File: config.mk
export PLATFORM = asap7
export DESIGN_NAME = dmem_arbiter
export DESIGN_NICKNAME = d
export VERILOG_FILES = /design/src/rtl/dmem_pkg.sv /design/src/rtl/dmem_rr_arb.sv /design/src/rtl/dmem_arbiter.sv
export SDC_FILE = /design/constraint.sdc
export NUM_CORES = 1
export LEC_CHECK = 0
export BUFFER_PORTS_ARGS = -buffer_cell BUFx2_ASAP7_75t_R
export CAP_MARGIN = 20
export CORE_UTILIZATION = 42
export CORNER = BC
export CTS_BUF_LIST = BUFx4_ASAP7_75t_R BUFx8_ASAP7_75t_R
export CTS_CLUSTER_SIZE = 16
export DETAILED_ROUTE_END_ITERATION = 8
export GPL_TIMING_DRIVEN = 0
export HOLD_SLACK_MARGIN = 15.0
export PLACE_DENSITY_LB_ADDON = 0.3
export RECOVER_POWER = 100
export SLEW_MARGIN = 20
export SYNTH_ARGS = -nofsm -noshare
export SYNTH_HDL_FRONTEND = slang
export SYNTH_SLANG_ARGS = --single-unit
export TNS_END_PERCENT = 30
File: constraint.sdc
# times in ps, capacitances in fF
create_clock -name clk -period 244 [get_ports clk]
set_input_delay 12.2 -clock clk [delete_from_list [all_inputs] [get_ports clk]]
set_output_delay 12.2 -clock clk [all_outputs]
set_load 2 [all_outputs]
File: src/rtl/dmem_pkg.sv
// -----------------------------------------------------------------------------
// dmem_pkg
// Shared definitions for data-memory access, used by the arbiter and the LSU.
//   mem_size_e   : access size encoding (byte / half / word / illegal)
//   store_lane_t : byte-lane enables plus lane-replicated store data
//   store_lanes  : builds byte enables and replicated write data for a store
//   load_extend  : right-aligns a memory word for a load and sign/zero-extends
// Only a 32-bit datapath is supported.
// -----------------------------------------------------------------------------
package dmem_pkg;

   typedef enum logic [1:0] {
      SZ_BYTE = 2'b00,
      SZ_HALF = 2'b01,
      SZ_WORD = 2'b10,
      SZ_ILL  = 2'b11
   } mem_size_e;

   typedef struct packed {
      logic [3:0]  be;
      logic [31:0] wdata;
   } store_lane_t;

   // Replicating the store data across the word means the memory only has to
   // honour the byte enables; no lane shifting is needed on its side.
   function automatic store_lane_t store_lanes(input mem_size_e   sz,
                                               input logic [1:0]  off,
                                               input logic [31:0] data);
      store_lane_t s;
      case (sz)
         SZ_BYTE: begin
            s.be    = 4'b0001 << off;
            s.wdata = {4{data[7:0]}};
         end
         SZ_HALF: begin
            s.be    = 4'b0011 << off;
            s.wdata = {2{data[15:0]}};
         end
         SZ_WORD: begin
            s.be    = 4'b1111;
            s.wdata = data;
         end
         default: begin
            s.be    = 4'b0000;
            s.wdata = data;
         end
      endcase
      return s;
   endfunction

   function automatic logic [31:0] load_extend(input mem_size_e   sz,
                                               input logic        uns,
                                               input logic [1:0]  off,
                                               input logic [31:0] rdata);
      logic [31:0] sh;
      logic [31:0] res;
      sh = rdata >> {off, 3'b000};
      case (sz)
         SZ_BYTE: res = {{24{~uns & sh[7]}}, sh[7:0]};
         SZ_HALF: res = {{16{~uns & sh[15]}}, sh[15:0]};
         default: res = sh;
      endcase
      return res;
   endfunction

endpackage

File: src/rtl/dmem_rr_arb.sv
// -----------------------------------------------------------------------------
// dmem_rr_arb
// Two-way round-robin arbiter with the last-grant history register.
//   clk, rst   : clock, asynchronous active-high reset
//   req_valid  : per-port request valid
//   grant      : one-hot grant (zero when nobody requests); doubles as ready
//   grant_idx  : index of the granted port (meaningful only when |grant)
// last_grant resets to 1 so that port 0 wins the first contended cycle.
// -----------------------------------------------------------------------------
module dmem_rr_arb (
   input  logic       clk,
   input  logic       rst,
   input  logic [1:0] req_valid,
   output logic [1:0] grant,
   output logic       grant_idx
);

   logic last_grant;

   always_comb begin
      grant = 2'b00;
      case (req_valid)
         2'b01:   grant = 2'b01;
         2'b10:   grant = 2'b10;
         2'b11:   grant = last_grant ? 2'b01 : 2'b10;
         default: grant = 2'b00;
      endcase
   end

   assign grant_idx = grant[1];

   // A grant is always accepted because ready equals grant.
   always_ff @(posedge clk or posedge rst) begin
      if (rst) begin
         last_grant <= 1'b1;
      end else if (|grant) begin
         last_grant <= grant[1];
      end
   end

endmodule

File: src/rtl/dmem_arbiter.sv
// -----------------------------------------------------------------------------
// dmem_arbiter
// Shares one data_memory between the pipeline LSU (port 0) and a DMA/debug
// master (port 1). Round-robin grant, alignment/range checking, byte-lane
// generation, store replication and load extension. One registered response
// per accepted request, one cycle after acceptance.
//
// Ports:
//   clk, rst          : clock, asynchronous active-high reset
//   req_valid/ready   : per-port handshake (ready is the one-hot grant)
//   req_we            : 1 store, 0 load
//   req_size          : 00 byte, 01 half, 10 word, 11 illegal
//   req_unsigned      : load zero-extend when 1, sign-extend when 0
//   req_addr/wdata    : byte address, right-aligned store data
//   resp_valid        : one-cycle pulse on the bit of the answered port
//   resp_err          : misaligned, illegal size or out of range
//   resp_rdata        : extended load data, 0 for stores and errors
//   mem_*             : data_memory interface (combinational mem_rdata)
//
// Optional build macro DMEM_ARB_STATS_EN adds saturating 32-bit counters
// stat_grants0, stat_grants1, stat_conflicts, stat_errors.
// -----------------------------------------------------------------------------
module dmem_arbiter
   import dmem_pkg::*;
#(
   parameter int XLEN      = 32,
   parameter int MEM_DEPTH = 1024
) (
   input  logic                 clk,
   input  logic                 rst,
   input  logic [1:0]           req_valid,
   output logic [1:0]           req_ready,
   input  logic [1:0]           req_we,
   input  logic [1:0][1:0]      req_size,
   input  logic [1:0]           req_unsigned,
   input  logic [1:0][XLEN-1:0] req_addr,
   input  logic [1:0][XLEN-1:0] req_wdata,
   output logic [1:0]           resp_valid,
   output logic                 resp_err,
   output logic [XLEN-1:0]      resp_rdata,
   output logic                 mem_valid,
   output logic                 mem_we,
   output logic [XLEN-1:0]      mem_addr,
   output logic [XLEN-1:0]      mem_wdata,
   output logic [3:0]           mem_byte_enable,
   input  logic [XLEN-1:0]      mem_rdata
`ifdef DMEM_ARB_STATS_EN
   ,
   output logic [31:0]          stat_grants0,
   output logic [31:0]          stat_grants1,
   output logic [31:0]          stat_conflicts,
   output logic [31:0]          stat_errors
`endif
);

   localparam logic [XLEN-1:0] DEPTH_LIM = XLEN'(MEM_DEPTH);

   logic [1:0]      grant;
   logic            sel;
   logic            acc_p0;
   mem_size_e       sz_p0;
   logic [XLEN-1:0] addr_p0;
   logic [XLEN-1:0] wdata_p0;
   logic            we_p0;
   logic            uns_p0;
   logic [1:0]      off_p0;
   logic            misalign_p0;
   logic            ill_p0;
   logic            oor_p0;
   logic            err_p0;
   logic            legal_p0;
   store_lane_t     lanes_p0;

   logic [1:0]      resp_vld_p1;
   logic            resp_err_p1;
   logic [XLEN-1:0] resp_rdata_p1;

   dmem_rr_arb u_arb (
      .clk       (clk),
      .rst       (rst),
      .req_valid (req_valid),
      .grant     (grant),
      .grant_idx (sel)
   );

   assign req_ready = grant;
   assign acc_p0    = |grant;

   // ---- stage p0: granted request, checks and memory drive ----
   always_comb begin
      sz_p0    = mem_size_e'(req_size[sel]);
      addr_p0  = req_addr[sel];
      wdata_p0 = req_wdata[sel];
      we_p0    = req_we[sel];
      uns_p0   = req_unsigned[sel];
      off_p0   = addr_p0[1:0];
   end

   assign misalign_p0 = ((sz_p0 == SZ_HALF) && off_p0[0]) ||
                        ((sz_p0 == SZ_WORD) && (off_p0 != 2'b00));
   assign ill_p0      = (sz_p0 == SZ_ILL);
   assign oor_p0      = ({2'b00, addr_p0[XLEN-1:2]} >= DEPTH_LIM);
   assign err_p0      = misalign_p0 | ill_p0 | oor_p0;
   assign legal_p0    = acc_p0 & ~err_p0;
   assign lanes_p0    = store_lanes(sz_p0, off_p0, wdata_p0);

   // mem_valid is masked by rst so nothing reaches the memory during reset.
   assign mem_valid       = legal_p0 & ~rst;
   assign mem_we          = legal_p0 & we_p0;
   assign mem_addr        = {addr_p0[XLEN-1:2], 2'b00};
   assign mem_wdata       = lanes_p0.wdata;
   assign mem_byte_enable = legal_p0 ? lanes_p0.be : 4'b0000;

   // ---- stage p1: registered response ----
   always_ff @(posedge clk or posedge rst) begin
      if (rst) begin
         resp_vld_p1   <= 2'b00;
         resp_err_p1   <= 1'b0;
         resp_rdata_p1 <= '0;
      end else begin
         resp_vld_p1   <= grant;
         resp_err_p1   <= acc_p0 & err_p0;
         resp_rdata_p1 <= (legal_p0 && !we_p0) ?
                          load_extend(sz_p0, uns_p0, off_p0, mem_rdata) : '0;
      end
   end

   assign resp_valid = resp_vld_p1;
   assign resp_err   = resp_err_p1;
   assign resp_rdata = resp_rdata_p1;

`ifdef DMEM_ARB_STATS_EN
   function automatic logic [31:0] sat_inc(input logic [31:0] v);
      return (&v) ? v : v + 32'd1;
   endfunction

   always_ff @(posedge clk or posedge rst) begin
      if (rst) begin
         stat_grants0   <= '0;
         stat_grants1   <= '0;
         stat_conflicts <= '0;
         stat_errors    <= '0;
      end else begin
         if (grant[0])          stat_grants0   <= sat_inc(stat_grants0);
         if (grant[1])          stat_grants1   <= sat_inc(stat_grants1);
         if (&req_valid)        stat_conflicts <= sat_inc(stat_conflicts);
         if (acc_p0 && err_p0)  stat_errors    <= sat_inc(stat_errors);
      end
   end
`endif

endmodule

==> metrics, run 1 <==
complex-gate fraction of the synthesized area 41.6%; XOR/XNOR Fraction of Synth Area 0.271%; CP Class reg -> out; max cap viols 0; GP Congestion 0.608; residual DRC count 0; Pwr Total 891 uW; n_diodes 0; crit path from u_arb.last_grant; synthesized area per cell 0.112 sq um; H-tree Lvls 2; final instance area 92.5 sq um; clock share of power 15.2%; first-pass GRT wire length 3.27 mm; Crit path largest cell delay 49 ps; power density cells 9630 nW/um^2; vias in the first global route 6649; fmax 3480 MHz; Adder-Cell Fraction of Synth Area 0%; Seq pwr share 14.5%; DIE WIDTH 13.9 um; largest family of logic cells by synthesized area compound AO/OA/AOI/OAI gates; drt wl/cell 2.18 um; Starting Density 43.1%; hold path start mem_rdata[25]; drt initial violations 196; Worst setup EP type output port; HP Class in -> reg; Ys Warns 1; area of the multi-input gates 39.0 sq um; sw frac 40.3%; fin nets 1088; Final setup viols 91; Worst-Margin Slew 57.7 ps; Syn-to-layout area delta 56.2%; CP Max Fanout 6; Simple-Gate Fraction of Synth Area 23.4%; GRT Resource Usage Total 13.1%; Cell Chain, Critical Path INVx2 > AO21x2 > INVx2 > BUFx6f > OR4x1 > AOI22x1 > AND4x2 > BUFx6f > BUFx12f > AND3x1 > BUFx3; final hold vios 0; fraction of registers with async set/reset 100%; DIE HEIGHT 13.9 um; # port buffers 275; Worst setup SP type flop; Lkg Pwr 57.4 nW; part of the Yosys area used for sequential elements 23.0%; Congestion Overflow GR 0; Final Critical Period 287 ps; worst r2r src u_arb.last_grant; Post-DRT Antenna Nets 0; Post-Route WL 2.18 mm; max_slew headroom 82.0%; Pre-antenna DRT Iters 4; critical path data arrival time 275 ps; Netlist cell types 34; Worst Slack Setup Final -43.5 ps; Syn Inst Count 531; clock latency on the worst-skew pair 42 ps; register area 13.6 sq um; CTS buffer count 5; largest net degree at the start of global routing 38; failing checks setup timing; synthesized area 59.2 sq um; Crit-path slowest cell DFFASRHQNx1; Final period util 118%; smallest hold slack 16.4 ps; clk buf depth 2; die area 193 sq um; Clock Sinks 36; CTS tree built; DPL Wire Length 1.78 mm; placed cells 928; clk slew on worst S/H paths 19 ps; register bit total from synthesis 36; DR vias 7063; Int Pwr 531 uW; setup TNS -1505 ps; Primary FF master, synth DFFASRHQNx1; fillers 770; RSZ-0062 raised after global routing true; # IOs 279; Max IR drop VDD 2.98 mV; final std cells w/o fill 1003; Final Max Slew Viols 0; row cnt 43; status complete, but fails checks; WP data required 232 ps; Fin Clk Skew 2.30 ps; proportion of layout cells with a drive suffix above 1 67.7%; Comb power frac 70.3%; Psw 360 uW; core area 137 sq um; routed vias/inst 7.04; dpl cell area 83.4 sq um; Root Driver BUFx4
[synth_stat cells (all sizes together) (2+ instances only)]
| cell | instances | share of area [%] |
|---|---|---|
| AO211 | 2 | 0.79 |
| NAND2 | 3 | 0.44 |
| AND4 | 16 | 3.0 |
| AOI22 | 2 | 0.49 |
| OA21 | 27 | 4.7 |
| OR5 | 2 | 0.39 |
| INV | 45 | 3.4 |
| AOI21 | 3 | 0.59 |
| BUF | 59 | 8.1 |
| AND3 | 9 | 1.3 |
| OAI21 | 4 | 0.79 |
| DFFASRHQN | 36 | 23 |
| OR2 | 20 | 3.0 |
| AO221 | 9 | 2.2 |
| AO32 | 17 | 3.3 |
| AND2 | 84 | 12 |
| NOR2 | 2 | 0.30 |
| OA211 | 59 | 12 |
| OR3 | 7 | 1.0 |
| OR4 | 9 | 1.6 |
| AO21 | 111 | 16 |
[per-stage QoR]
step | utilization [%] | worst slack (ps)
after floorplan | - | 2.48
after global placement | 60.7 | -23.0
after detailed placement | 60.7 | -23.5
after CTS | 64.9 | -43.2
after global routing | 67.4 | -52.8
final | 67.4 | -43.5
[cell usage in the layout, fill, tap and decap left out, types with 2 or more instances in the layout]
cell type,synthesis,final
NOR2x1,2,2
AO21x1,110,108
AND2x2,84,83
TIELOx1,1,2
AO221x1,9,9
AO32x1,17,17
OAI21x1,4,4
AOI21x1,3,3
OR2x2,20,20
BUFx3,4,51
DFFASRHQNx1,36,36
BUFx12f,1,4
AOI22x1,2,2
NAND2x1,3,2
OA211x2,59,59
OA21x2,27,27
OR5x1,2,2
AND4x2,10,11
BUFx2,50,312
OR4x1,9,9
AO211x2,2,2
AND4x1,6,5
AND3x1,9,9
TIEHIx1,1,36
INVx1,42,42
BUFx4,0,5
AO21x2,1,3
INVx2,2,4
BUFx4f,1,3
NAND2x2,0,2
BUFx6f,3,30
OR3x1,7,7
[power groups by stage]
stage | sequential [mW] | clock, mW | combinational [mW]
global placement | 0.134 | 0 | 0.535
finish | 0.130 | 0.135 | 0.626
floorplan | 0.133 | 0 | 0.372
global route | 0.130 | 0.143 | 0.647
CTS | 0.130 | 0.137 | 0.586
detailed placement | 0.134 | 0 | 0.541
[final cells by class]
cell class	count	area share (%)
Buffer	59	7.06
Multi-Input combinational cell	390	42.1
Tie cell	38	1.80
Clock buffer	5	0.552
Clock inverter	3	0.236
Sequential cell	36	14.7
Tap cell	86	2.71
Timing Repair Buffer	341	28.6
Inverter	45	2.19
[flip-flops by register name, summed over array words and instances, names as in the netlist]
name,count
resp_rdata,32
resp_valid,2
resp_err,1
u_arb.last_grant,1
[metal layers]
layer / up-vias / GRT usage [%] / routed length [um]
M7: - / 0 / 0
M6: 0 / 0 / 0
M5: 0 / 5.48 / 172
M4: 181 / 7.02 / 359
M3: 708 / 26.0 / 1010
M2: 3530 / 25.8 / 642
M1: 2644 / - / -
[critical path: cells and delay by family (launching register included)]
family                 cells  cell delay, ps
buffers and inverters      6              74
AOI/OAI and AO/OA          2              33
DFF                        1              49
and+or+nand+nor            3              73
[final timing paths]
kind	endpoint	slack [ps]	cells past startpoint
max in group asynchronous	u_arb.last_grant	178	6
min reg2reg	u_arb.last_grant	86	4
min	resp_rdata[25]	16	4
max	mem_byte_enable[0]	-43	11
min in group asynchronous	resp_rdata[19]	17	6
max reg2reg	resp_rdata[9]	-33	13
[repair_timing]
action	CTS	global route
pin swaps	15	32
gates cloned	1	2
gates resized for setup	64	50
hold buffers	29	4
hold endpoints to repair	20	36
setup buffers	15	14
setup endpoints to repair	95	93
[logic make-up (layout without fill, tap and decap cells)]
kind of cell	after synthesis	count (layout)
AND/OR/NAND/NOR	152	153
flip-flops	36	36
AO/OA/AOI/OAI	236	236
other	2	38
XOR/XNOR	1	1
buffers and inverters	104	453
(Power assumes the default switching activity.)
==> inputs of run 2 (changes only) <==
--- a/config.mk
+++ b/config.mk
@@ -16,6 +16,7 @@
 export HOLD_SLACK_MARGIN = 15.0
 export PLACE_DENSITY_LB_ADDON = 0.3
 export RECOVER_POWER = 100
+export SETUP_SLACK_MARGIN = 5.0
 export SLEW_MARGIN = 20
 export SYNTH_ARGS = -nofsm -noshare
 export SYNTH_HDL_FRONTEND = slang
==> run 2 against run 1 <==
The flow still finishes with violations (setup timing). Sequential share of layout area rose by 0.64 points. Routed wire length down 3.3%. Core utilization decreased by 2.8 points. Register-to-register slack lost 2 ps. Critical path type unchanged.
==> metrics, run 2 (synthesis gave the netlist of run 1 again) <==
Worst Slack Setup Final -46.6 ps; M2 Wirelength 600 um; core area 137 sq um; Final setup viols 84; Pre-antenna DRT Iters 4; DIE WIDTH 13.9 um; worst r2r src u_arb.last_grant; die area 193 sq um; fin nets 1069; row cnt 43; R2R depth 11; Reg2Reg Setup Slack -35 ps; first-pass GRT wire length 3.20 mm; top routing layer in use M5; setup TNS -2052 ps; Worst setup SP type flop; DR vias 6878; GP Congestion 0.611; final hold vios 0; Starting Density 43.1%; Cell Chain, Critical Path INVx2 > AO21x2 > INVx2 > BUFx6f > OR4x1 > AOI22x1 > AND4x2 > BUFx6f > BUFx12f > AND3x1 > BUFx3; residual DRC count 0; Crit path largest cell delay 50 ps; Congestion Overflow GR 0; WL M4 361 um; Critical path destination mem_byte_enable[0]; clk buf depth 2; Post-DRT Antenna Nets 0; clock latency on the worst-skew pair 42 ps; Worst-Margin Slew 60.3 ps; Post-Route WL 2.11 mm; GRT Resource Usage Total 12.9%; largest net degree at the start of global routing 38; # IOs 279; Syn-to-layout area delta 49.7%; max reg flops 32; status complete, but fails checks; Final Max Slew Viols 0; Final Critical Period 291 ps; vias in the first global route 6551; routed vias/inst 7.00; CTS buffer count 5; WP data required 232 ps; drt initial violations 164; most frequent cells in the layout 340 x BUFx2, 109 x AO21x1, 83 x AND2x2; RSZ-0062 raised after global routing true; DPL Wire Length 1.74 mm; max_slew headroom 81.2%; Lkg Pwr 53.0 nW; DIE HEIGHT 13.9 um; DR WL M3 977 um; n_diodes 0; # port buffers 275; Max IR drop VDD 3.65 mV; Worst setup EP type output port; CP Max Fanout 7; max cap viols 0; Root Driver BUFx4; Crit-path slowest cell DFFASRHQNx1; failing checks setup timing; fmax 3440 MHz; Final period util 119%; power density cells 9480 nW/um^2; reg-to-reg endpoint resp_rdata[21]; drt wl/cell 2.15 um; Fin Clk Skew 2.74 ps; H-tree Lvls 2; CP Class reg -> out; critical path data arrival time 278 ps; Pwr Total 840 uW; CTS tree built; crit path from u_arb.last_grant; HP Class in -> reg; Clock Sinks 36; clk slew on worst S/H paths 16 ps; proportion of layout cells with a drive suffix above 1 66.8%; leading cell type in the layout, fill and taps excluded BUFx2
run 2: changes by cell type in the layout (fill, tap and decap cells not counted), sizes merged:
| cell | before | now |
|---|---|---|
| INV | 48 | 46 |
| BUF | 405 | 388 |
| NAND2 | 4 | 3 |
run 2: layer usage:
metal	track usage (%)	vias up
M2	23.3	3388
M7	0	-
M5	6.21	0
M1	-	2604
M4	7.73	172
M3	26.1	714
M6	0	0
run 2: critical path: cells and delay by family (launching register included):
kind,cells,cell delay (ps)
AO/OA/AOI/OAI,2,34
AND/OR/NAND/NOR,3,74
buffers and inverters,6,75
flip-flops,1,50
run 2: how the worst min path moves through the flow:
stage,startpoint,endpoint,slack (ps),depth (start not counted)
finish,mem_rdata[20],resp_rdata[12],16,4
global route,mem_rdata[20],resp_rdata[12],15,4
CTS,mem_rdata[20],resp_rdata[12],15,4
detailed placement,req_valid[0],resp_valid[0],27,2
global placement,req_valid[0],resp_valid[0],27,2
floorplan,req_valid[1],resp_err,13,2
run 2: what timing repair did:
action	4_1_cts	5_1_grt
endpoints found under the hold margin	20	19
cloned	1	0
setup buffers	9	3
pin swaps	4	18
gates resized for setup	26	13
hold buffers	29	4
endpoints found under the setup margin	95	95
run 2: area by class of cell:
cell class / instances / area (sq um)
fill: 791 / 48.6
multi-input combinational: 389 / 38.8
timing repair buffer: 323 / 23.8
tie: 38 / 1.66
sequential: 36 / 13.6
clock inverter: 1 / 0.0583
buffer: 59 / 5.57
clock buffer: 6 / 0.612
inverter: 45 / 2.03
tap: 86 / 2.51
run 2: per-stage QoR:
step | setup WS, ps | hold slack [ps] | cell area, sq um | cells | utilization, %
after CTS | -46.9 | 15.3 | 87.6 | 974 | 63.8
after global routing | -53.7 | 15.4 | 88.7 | 983 | 64.6
after global placement | -17.9 | 26.9 | 83.4 | 928 | 60.7
final | -46.6 | 16.0 | 88.7 | 983 | 64.6
after detailed placement | -18.2 | 26.6 | 83.4 | 928 | 60.7
after floorplan | 3.39 | 12.8 | 60.8 | 567 | -
run 2: power by group:
group / internal [mW] / total [mW] / switching, mW
Sequential: 0.129 / 0.130 / 0.00146
Combinational: 0.311 / 0.581 / 0.270
Clock: 0.0600 / 0.129 / 0.0691
